**config.mk**
```make
export PLATFORM = asap7
export DESIGN_NAME = sensor_conditioner
export DESIGN_NICKNAME = d
export VERILOG_FILES = /design/src/rtl/sensor_conditioner.sv
export SDC_FILE = /design/constraint.sdc
export NUM_CORES = 1
export LEC_CHECK = 0
export BUFFER_PORTS_ARGS = -buffer_cell BUFx4_ASAP7_75t_R
export CAP_MARGIN = 15
export CORE_MARGIN = 1.2
export CORE_UTILIZATION = 45
export CORNER = BC
export DETAILED_ROUTE_END_ITERATION = 16
export PLACE_DENSITY = 0.59
export SYNTH_ARGS = -nofsm -noshare
export SYNTH_HDL_FRONTEND = slang
export SYNTH_SLANG_ARGS = --single-unit
```
**constraint.sdc**
```tcl
# times in ps, capacitances in fF
create_clock -name i_clk -period 259 [get_ports i_clk]
set_input_delay 51.8 -clock i_clk [delete_from_list [all_inputs] [get_ports i_clk]]
set_output_delay 51.8 -clock i_clk [all_outputs]
set_load 0.5 [all_outputs]
```
**src/rtl/sensor_conditioner.sv**
```systemverilog
// Sensor front end for the traffic-light controller.
// Synchronises and debounces the pedestrian button and car loop, then
// latches them into requests that clear on the matching green acknowledge.
//
// Debouncer states:
//   state | meaning
//   S_LO  | debounced level is 0, input agrees
//   C_HI  | input went high, counting down before accepting it
//   S_HI  | debounced level is 1, input agrees
//   C_LO  | input went low, counting down before accepting it

module sensor_conditioner_deb #(
  parameter logic [31:0] DEB = 32'd4
) (
  input  logic i_clk,
  input  logic i_rst,
  input  logic i_in,
  output logic o_lvl
);

  typedef enum logic [1:0] {S_LO, C_HI, S_HI, C_LO} state_t;

  state_t      r_state, w_state_nxt;
  logic [31:0] r_count, w_count_nxt;
  logic        r_lvl,   w_lvl_nxt;

  // State, counter and debounced level registers.
  always_ff @(posedge i_clk or posedge i_rst) begin
    if (i_rst) begin
      r_state <= S_LO;
      r_count <= 32'd0;
      r_lvl   <= 1'b0;
    end else begin
      r_state <= w_state_nxt;
      r_count <= w_count_nxt;
      r_lvl   <= w_lvl_nxt;
    end
  end

  // Next-state logic: a change must hold for DEB+1 samples to be accepted.
  always_comb begin
    w_state_nxt = r_state;
    w_count_nxt = r_count;
    w_lvl_nxt   = r_lvl;
    case (r_state)
      S_LO: if (i_in) begin
        w_state_nxt = C_HI;
        w_count_nxt = DEB - 32'd1;
      end
      C_HI: begin
        if (!i_in)                 w_state_nxt = S_LO;
        else if (r_count == 32'd0) begin
          w_state_nxt = S_HI;
          w_lvl_nxt   = 1'b1;
        end else                   w_count_nxt = r_count - 32'd1;
      end
      S_HI: if (!i_in) begin
        w_state_nxt = C_LO;
        w_count_nxt = DEB - 32'd1;
      end
      C_LO: begin
        if (i_in)                  w_state_nxt = S_HI;
        else if (r_count == 32'd0) begin
          w_state_nxt = S_LO;
          w_lvl_nxt   = 1'b0;
        end else                   w_count_nxt = r_count - 32'd1;
      end
      default: w_state_nxt = S_LO;
    endcase
  end

  assign o_lvl = r_lvl;

endmodule

module sensor_conditioner #(
  parameter logic        SIM    = 1'b0,
  parameter logic [31:0] DEB_HW = 32'd500000
) (
  input  logic       i_clk,
  input  logic       i_rst,
  input  logic       i_ped_btn_raw,
  input  logic       i_car_loop_raw,
  input  logic       i_ped_green,
  input  logic       i_car_green,
  output logic       o_sensor_b,
  output logic       o_sensor_a,
  output logic       o_ped_wait_lamp,
  output logic [7:0] o_ped_req_count
);

  localparam logic [31:0] DEB = (SIM == 1'b0) ? DEB_HW : 32'd4;

  logic       r_ped_sync1, r_ped_sync2, r_car_sync1, r_car_sync2;
  logic       r_ped_lvl_q, r_ped_green_q, r_car_green_q;
  logic       r_sensor_b, r_sensor_a;
  logic [7:0] r_ped_req_count;
  logic       w_ped_lvl, w_car_lvl;
  logic       w_ped_set, w_ped_clr, w_car_set, w_car_clr;

  // Two-flop synchronisers for the asynchronous raw inputs.
  always_ff @(posedge i_clk or posedge i_rst) begin
    if (i_rst) begin
      r_ped_sync1 <= 1'b0;
      r_ped_sync2 <= 1'b0;
      r_car_sync1 <= 1'b0;
      r_car_sync2 <= 1'b0;
    end else begin
      r_ped_sync1 <= i_ped_btn_raw;
      r_ped_sync2 <= r_ped_sync1;
      r_car_sync1 <= i_car_loop_raw;
      r_car_sync2 <= r_car_sync1;
    end
  end

  sensor_conditioner_deb #(.DEB(DEB)) u_ped_deb (
    .i_clk (i_clk),
    .i_rst (i_rst),
    .i_in  (r_ped_sync2),
    .o_lvl (w_ped_lvl)
  );

  sensor_conditioner_deb #(.DEB(DEB)) u_car_deb (
    .i_clk (i_clk),
    .i_rst (i_rst),
    .i_in  (r_car_sync2),
    .o_lvl (w_car_lvl)
  );

  // Pedestrian is edge-triggered; car is level-triggered. Clear wins.
  assign w_ped_set = w_ped_lvl & ~r_ped_lvl_q & ~i_ped_green;
  assign w_ped_clr = i_ped_green & ~r_ped_green_q;
  assign w_car_set = w_car_lvl & ~i_car_green;
  assign w_car_clr = i_car_green & ~r_car_green_q;

  // Edge-detect history, request latches and saturating press counter.
  always_ff @(posedge i_clk or posedge i_rst) begin
    if (i_rst) begin
      r_ped_lvl_q     <= 1'b0;
      r_ped_green_q   <= 1'b0;
      r_car_green_q   <= 1'b0;
      r_sensor_b      <= 1'b0;
      r_sensor_a      <= 1'b0;
      r_ped_req_count <= 8'd0;
    end else begin
      r_ped_lvl_q   <= w_ped_lvl;
      r_ped_green_q <= i_ped_green;
      r_car_green_q <= i_car_green;
      if (w_ped_clr) begin
        r_sensor_b <= 1'b0;
      end else if (w_ped_set && !r_sensor_b) begin
        r_sensor_b <= 1'b1;
        if (r_ped_req_count != 8'hFF) r_ped_req_count <= r_ped_req_count + 8'd1;
      end
      if (w_car_clr)      r_sensor_a <= 1'b0;
      else if (w_car_set) r_sensor_a <= 1'b1;
    end
  end

  assign o_sensor_b      = r_sensor_b;
  assign o_sensor_a      = r_sensor_a;
  assign o_ped_wait_lamp = r_sensor_b;
  assign o_ped_req_count = r_ped_req_count;

endmodule

```
# Yosys cells after proc, flatten, opt, wreduce, memory -nomap -nowiden
# Index checks and enable logic that the tools add are counted.
[classes]
n_addsub = 3
n_eq_ne = 23
muxes = 40
bitwise = 11
n_reduce_logical = 17
[op_table]
columns = ["op", "n"]
rows = [
  ["$mux W32", 10],
  ["$pmux W32 S4", 2],
  ["$logic_not A32 Y1", 2],
  ["$sub A32 B1 Y32 const B", 2],
  ["$mux W2", 12],
  ["$ne A2 B2 Y1 const B", 8],
  ["$pmux W2 S4", 2],
  ["$reduce_and A4 Y1", 4],
  ["$mux W1", 12],
  ["$ne A3 B2 Y1 const B", 4],
  ["$reduce_and A5 Y1", 2],
  ["$add A8 B1 Y8 const B", 1],
  ["$eq A2 B2 Y1 const B", 4],
  ["$ne A2 B1 Y1 const B", 4],
  ["$ne A8 B8 Y1 const B", 1],
  ["$reduce_bool A2 Y1", 4],
  ["$not A1 Y1", 6],
  ["$and A1 B1 Y1", 5],
  ["$eq A2 B1 Y1 const B", 2],
  ["$logic_not A2 Y1", 2],
  ["$pmux W1 S2", 2],
  ["$reduce_and A3 Y1", 1],
  ["$logic_and A1 B1 Y1", 1],
  ["$logic_not A1 Y1", 1],
]
[totals]
ff_bits = 87
in_bits = 6
output_inout_bits = 11
word_cells = 110

# Logic depth before layout (Yosys ltp)
# Gate-level depths: netlist (run 1).
[depth]
depth_word = 6
mapped_depth = 7
depth_no_buf = 5

# Hierarchy
# A second synthesis (run 1) with hierarchy kept.
[unflattened]
hier_cells = 498
hier_area_um2 = 72.885
[by_module_without_submodules]
columns = ["mod", "n_inst", "cells_per_inst", "area_each_um2", "seq_area_each_um2"]
rows = [
  ["sensor_conditioner_deb (u_car_deb)", 1, 225, 32.324, 13.268],
  ["sensor_conditioner_deb (u_ped_deb)", 1, 206, 30.093, 13.268],
  ["sensor_conditioner", 1, 67, 10.468, 6.444],
]

# Worst setup path after synthesis (run 1)
# Ideal clock, no wire load.
[synth_timing]
kind = "register to register"
startpoint = "register u_car_deb.r_count[8]"
endpoint = "register u_car_deb.r_count[29]"
t_arrival_ps = 210.8
required_time_ps = 244.4
slack_ps = 33.5
path_stages_with_launch = 7
path_cell_list = "DFFASRHQNx1 AND4x1 AND5x2 BUFx3 AND4x1 AO21x1 OA21x2"
[synth_between]
elab_chain_cells = 4
word_cells_on_any_way = 6
[synth_rtl]
columns = ["item", "line", "rtl"]
rows = [
  ["start: declaration", "24", "logic [31:0] r_count, w_count_nxt;"],
  ["start signal: assignment", "35", "r_count <= w_count_nxt;"],
  ["$sub A32 B1 Y32 / $logic_not A32 Y1 (equally long branches)", "-", ""],
  ["$mux W32 (*)", "52, 63", ""],
  ["$mux W32, on equally long branches", "62, 51", ""],
  ["$pmux W32 S4 (*)", "45", "case (r_state)"],
]
# Every way passes the cells marked *; elsewhere a longest branch is shown, timed or not. The select of a mux whose other input is x is not followed.
# A chain may end at the register's enable or synchronous reset.

# Final worst setup path (run 1)
[layout_timing]
startpoint = "register u_ped_deb.r_count[3]"
endpoint = "register u_ped_deb.r_count[29]"
[layout_between]
elab_chain_cells = 4
word_cells_on_any_way = 6
[layout_rtl]
columns = ["item", "line"]
rows = [
  ["start: declaration", "24"],
  ["start signal: assignment", "35"],
  ["$sub A32 B1 Y32 / $logic_not A32 Y1 (equally long branches)", "-"],
  ["$mux W32 (*)", "52, 63"],
  ["$mux W32, on equally long branches", "62, 51"],
  ["$pmux W32 S4 (*)", "45"],
]
# Marked as above.

==> impl_metrics.ini, run 1 <==
[route]
antenna_left = 0
drt_iter0_drc = 156
wl_m3_um = 665
viasPerCell = 7.01
vias = 5045
wl_m4_um = 79
drtPass1Iterations = 4
drc = 0
drt-total-wl_mm = 1.35
post_drt_wl_per_cell_um = 1.87
m2Wirelength_um = 580

[floorplan]
row_count = 46
fp.dieH_um = 15.2
initial_core_util_pct = 46.5
core_um2 = 158
ioPinCount = 17
die_x_um = 15.2
die-area_um2 = 230

[setup_path]
worstPathRequired_ps = 304
cp-start-kind = register
reg2reg_slack_ps = 23
ff2ff_path_depth = 6
cp-end-kind = register
crit_path_start = u_ped_deb.r_count[3]
crit_fanout = 18
arrival_ps = 281
critPathKind = register to register
reg2reg_from = u_ped_deb.r_count[3]

[power]
ir_drop_uv = 2930
p_clk_share_pct = 39.5
p_per_area_nw_per_um2 = 11000
swShare_pct = 32.6
seqPwrFrac_pct = 43.6
p_int_mw = 0.620
power_mw = 0.920
p_leak_nw = 42.1
combPwrFrac_pct = 16.9
netSwitchingPower_mw = 0.300

[sta]
finalSetupViolations = 0
relSlewSlack_pct = 53.0
fin_ws_ps = 23.4
finClkSkew_ps = 3.81
rsz0062_at_grt = false
fin_tns_setup_ps = 0
tightest_slew_ps = 150
post-route-min-period_ps = 236
fin_crit_sh_pct = 90.9
whs_ps = 3.43
maxSlewViolCount = 0
hold_viol_final = 0
max_freq_mhz = 4250

[global_routing]
grt_max_degree = 61
grt_util_all_layers_pct = 7.41
grt_pass1_wl_mm = 2.25
grt_overflow = 0
grt_pass1_vias = 4647

[logic_synthesis]
synth_xor_area_share_pct = 2.40
synth.most_common_cell = DFFASRHQNx1
yosys_warnings = 1
syn_avg_cell_area_um2 = 0.144
yosys.area_share.simple_pct = 22.3
synth_area_leader_cell = DFFASRHQNx1
syn_area_um2 = 73.4
synthTopCellsByArea = DFFASRHQNx1, AO21x1, INVx1, AOI21x1, AND3x1
synth_compound_area_share_pct = 22.8
netlist_top_cells_count = DFFASRHQNx1, INVx1, AO21x1
synth_cells = 509
ys_seq_area_share_pct = 45.0
ys_async_sr_fraction_pct = 100
ys.flop_type = DFFASRHQNx1
synth.distinct_cells = 39
synth_comb_area_leader = compound AO/OA/AOI/OAI gates
synth_fa_ha_area_share_pct = 0
yosysTopAreaCellShare_pct = 45.0
synth_seq_cells = 87

[outcome]
status = complete, no violations

[clock_network]
clk_pin_slew_worst_paths_ps = 22
clock_sink_count = 87
cts_max_path_buffers = 2
cts_hold_buf = 0
cts_max_level = 3
clk_latency_ps = 49
cts_tree = done
cts_resized = 0
cts_root_buffer = BUFx4
postCtsSetupBuffers = 0
cts_inserted_buffers = 9

[final_layout]
final-seq-area_um2 = 33.0
nets = 629
area_delta_synth_final_pct = 14.5
n_fill_cell = 834
drive_gt1_share_pct = 22.0
multi_input_comb_area_um2 = 34.8
antennaDiodeCount = 0

[place]
gp_congestion = 0.566
post-dp-hpwl_um = 946
port_buffers = 16
place_ws_ps = 29.5

[min_path]
holdCritStartpoint = i_car_loop_raw
hold_path_class = input port to register
whs_path_depth = 1

[run]
drv_cap = 0
-- cell usage in the layout (no fill, tap or decap), drive strengths merged --
cell type  instances
AND4              25
AND2              17
AOI211             2
AOI21             27
INV               80
AND3              35
XOR2               3
NOR3               1
OAI21              9
AOI22              5
AO32               7
OA211              6
CKINVDC            1
AO222              1
OA22               3
NAND2             25
OR3               10
BUF               54
DFFASRHQN         87
AO221              1
NAND3             11
TIEHI             87
AND5               9
OA21              25
OR4               10
XNOR2              8
AO21              44
OAI22             11
OR2                5
AO31               2
OR5                4
NOR2               8
AO22               5
-- path summary, 6_finish.rpt --
kind	endpoint
setup reg to reg	u_ped_deb.r_count[29]
max in group asynchronous	u_car_deb.r_count[26]
hold / removal	r_car_sync1
hold reg to reg	r_car_sync2
min in group asynchronous	u_car_deb.r_count[23]
setup / recovery	u_ped_deb.r_count[29]
-- critical path, stage by stage (launching register included) --
cell and delay, ps:
DFFASRHQNx1 57, AND5x2 41, AND4x1 30, AO31x2 20
BUFx3 27, NOR2x2 24, AO32x1 27
-- registers in the layout, summed over array words and instances (netlist names) --
name               flops
o_ped_req_count        8
o_ped_wait_lamp        1
o_sensor_a             1
r_car_green_q          1
r_car_sync1            1
r_car_sync2            1
r_ped_green_q          1
r_ped_lvl_q            1
r_ped_sync1            1
r_ped_sync2            1
u_car_deb.o_lvl        1
u_car_deb.r_count     32
u_car_deb.r_state      2
u_ped_deb.o_lvl        1
u_ped_deb.r_count     32
u_ped_deb.r_state      2
-- metal layers --
layer / GRT usage [%] / part of all wire (%)
M7: 0 / 0
M5: 2.08 / 1.6
M2: 17.9 / 43
M6: 0 / 0
M4: 1.22 / 5.9
M3: 14.9 / 49
-- logic make-up after synthesis --
group / Yosys count
buffers and inverters: 102
XOR/XNOR: 11
AND/OR/NAND/NOR: 160
AO/OA/AOI/OAI: 148
flip-flops: 87
other: 1
-- power by group through the flow --
| stage | registers, mW | clock network [mW] | logic [mW] |
|---|---|---|---|
| floorplan | 0.412 | 0 | 0.115 |
| detailed placement | 0.412 | 0 | 0.156 |
| global route | 0.403 | 0.382 | 0.164 |
| finish | 0.401 | 0.364 | 0.155 |
| CTS | 0.401 | 0.370 | 0.156 |
| global placement | 0.412 | 0 | 0.154 |
-- metrics by stage --
step | cell area (um^2) | cells | utilization, %
4_1_cts | 84.0 | 720 | 53.3
3_3_place_gp | 81.8 | 704 | 51.9
2_1_floorplan | 77.1 | 595 | -
6_report | 84.0 | 720 | 53.3
3_5_place_dp | 81.8 | 704 | 51.9
5_1_grt | 84.0 | 720 | 53.3
-- area by class of cell --
class                           instances  area share [%]
Tap cell                               92            3.19
Clock inverter                          4           0.712
Tie cell                               87            4.53
Timing Repair Buffer                   42            4.86
Sequential cell                        87            39.3
Clock buffer                           12            1.93
Inverter                               77            4.06
Multi-Input combinational cell        319            41.5
(Power assumes the default switching activity.)
==> inputs of run 2 (changes only) <==
--- a/config.mk
+++ b/config.mk
@@ -12,6 +12,8 @@
 export CORNER = BC
 export DETAILED_ROUTE_END_ITERATION = 16
 export PLACE_DENSITY = 0.59
+export RECOVER_POWER = 100
+export SETUP_SLACK_MARGIN = 50.0
 export SYNTH_ARGS = -nofsm -noshare
 export SYNTH_HDL_FRONTEND = slang
 export SYNTH_SLANG_ARGS = --single-unit
==> run 2 against run 1 <==
The run now ends with slew limit unresolved. Global-route usage rose by 0.53 points. Power fell by 3.7%. Sequential share of layout area fell by 2.6 points. Worst hold slack improved by 0.18 ps. Utilization rose by 3.8 points. Critical path depth did not move. Cell count rose by 9.7%. Critical path type unchanged. Critical endpoint is now u_ped_deb.r_count[27].
==> impl_metrics.ini, run 2 (same netlist as run 1, synthesis figures left out) <==
[power]
p_leak_nw = 50.4
power_mw = 0.886
p_per_area_nw_per_um2 = 9840
ir_drop_uv = 2720

[sta]
rsz0062_at_grt = true
tightest_slew_ps = 324
max_freq_mhz = 4390
fin_crit_sh_pct = 88.0
fin_tns_setup_ps = 0
finClkSkew_ps = 4.10
relSlewSlack_pct = -1.40
finalSetupViolations = 0
post-route-min-period_ps = 228
hold_viol_final = 0
maxSlewViolCount = 31

[outcome]
violations = slew limit
status = complete, but fails checks

[clock_network]
cts_max_path_buffers = 2
cts_max_level = 3
clock_sink_count = 87
cts_root_buffer = BUFx4
clk_pin_slew_worst_paths_ps = 22
cts_inserted_buffers = 9
cts_tree = done
clk_latency_ps = 50

[route]
drc = 0
viasPerCell = 7.00
antenna_left = 0
drtPass1Iterations = 4
drt_iter0_drc = 115
drt-total-wl_mm = 1.47
post_drt_wl_per_cell_um = 1.86
vias = 5531

[setup_path]
cp-start-kind = register
crit_family = simple AND/OR/NAND/NOR gates
cpMaxStageDelayCell = DFFASRHQNx1
arrival_ps = 272
worstPathRequired_ps = 303
crit_fanout = 15
slowest_delay_ps = 48
critPathKind = register to register
crit_buf_inv = 1
path_cells = AND5x1 -> AND4x1 -> AO31x2 -> BUFx2 -> NOR2x1 -> AO22x1
cp-end-kind = register

[global_routing]
grt_overflow = 0
grt_pass1_vias = 4929
grt_max_degree = 88
grt_pass1_wl_mm = 2.39
grt_util_all_layers_pct = 7.94

[floorplan]
initial_core_util_pct = 46.5
row_count = 46
core_um2 = 158
die_x_um = 15.2
die-area_um2 = 230
fp.dieH_um = 15.2
ioPinCount = 17

[run]
drv_cap = 0

[min_path]
hold_path_class = input port to register

[final_layout]
antennaDiodeCount = 0
area_delta_synth_final_pct = 22.7
nets = 699
mostFrequentLayoutCells = DFFASRHQNx1, TIEHIx1, INVx1
final_util_pct = 57.1
drive_gt1_share_pct = 29.9

[place]
gp_congestion = 0.537
post-dp-hpwl_um = 929
port_buffers = 16
## run 2: cell count changes in the layout (fill, tap and decap cells not counted), sizes merged
cell     previous run  this run
INV                80        83
BUF                54       120
AOI21              27        28
CKINVDC             1         0
NOR2                8         9
## run 2: final timing paths
path                                  startpoint                     to  slack, ps  cells after the start
max                        u_ped_deb.r_count[20]  u_ped_deb.r_count[27]         31                      6
min                                i_ped_btn_raw            r_ped_sync1          4                      1
max reg2reg                u_ped_deb.r_count[20]  u_ped_deb.r_count[27]         31                      6
min reg2reg                          r_car_sync1            r_car_sync2         31                      1
max in group asynchronous                  i_rst   u_car_deb.r_count[2]        107                      3
min in group asynchronous                  i_rst     o_ped_req_count[1]         73                      3
## run 2: metal layers
metal	up-vias	global-route usage, %	wire length (um)
M1	2078	-	-
M2	3162	19.9	612
M3	270	15.5	729
M4	21	1.31	105
M5	0	2.11	22
M6	0	0	0
M7	-	0	0
## run 2: area by class of cell
type                       count  area (um^2)
sequential                    87         33.0
timing repair buffer         110         10.0
clock inverter                 6        0.510
clock buffer                  10         1.15
tie                           87         3.81
fill                         871         67.6
tap                           92         2.68
multi-input combinational    321         35.5
inverter                      77         3.40
## run 2: metrics by stage
stage	cells	hold WS [ps]	setup slack [ps]	instance area [um^2]
finish	790	3.60	31.1	90.0
global route	790	0.150	23.7	90.0
CTS	768	1.84	45.9	88.6
detailed placement	706	31.2	21.7	82.2
global placement	706	31.4	25.5	82.2
floorplan	595	30.8	38.6	77.4
## run 2: what timing repair did
action | in CTS | in global routing
setup buffers | 43 | 21
hold endpoints to repair | 0 | 1
gates resized for setup | 10 | 10
hold buffers | 0 | 1
pin swaps | 10 | 12
cloned | 3 | 0
setup endpoints to repair | 64 | 44
## run 2: power breakdown
group          leakage (nW)  switching (mW)  internal [mW]
Combinational          39.4          0.0881         0.0800
Sequential             9.69          0.0245          0.375
Clock                  1.29           0.194          0.124
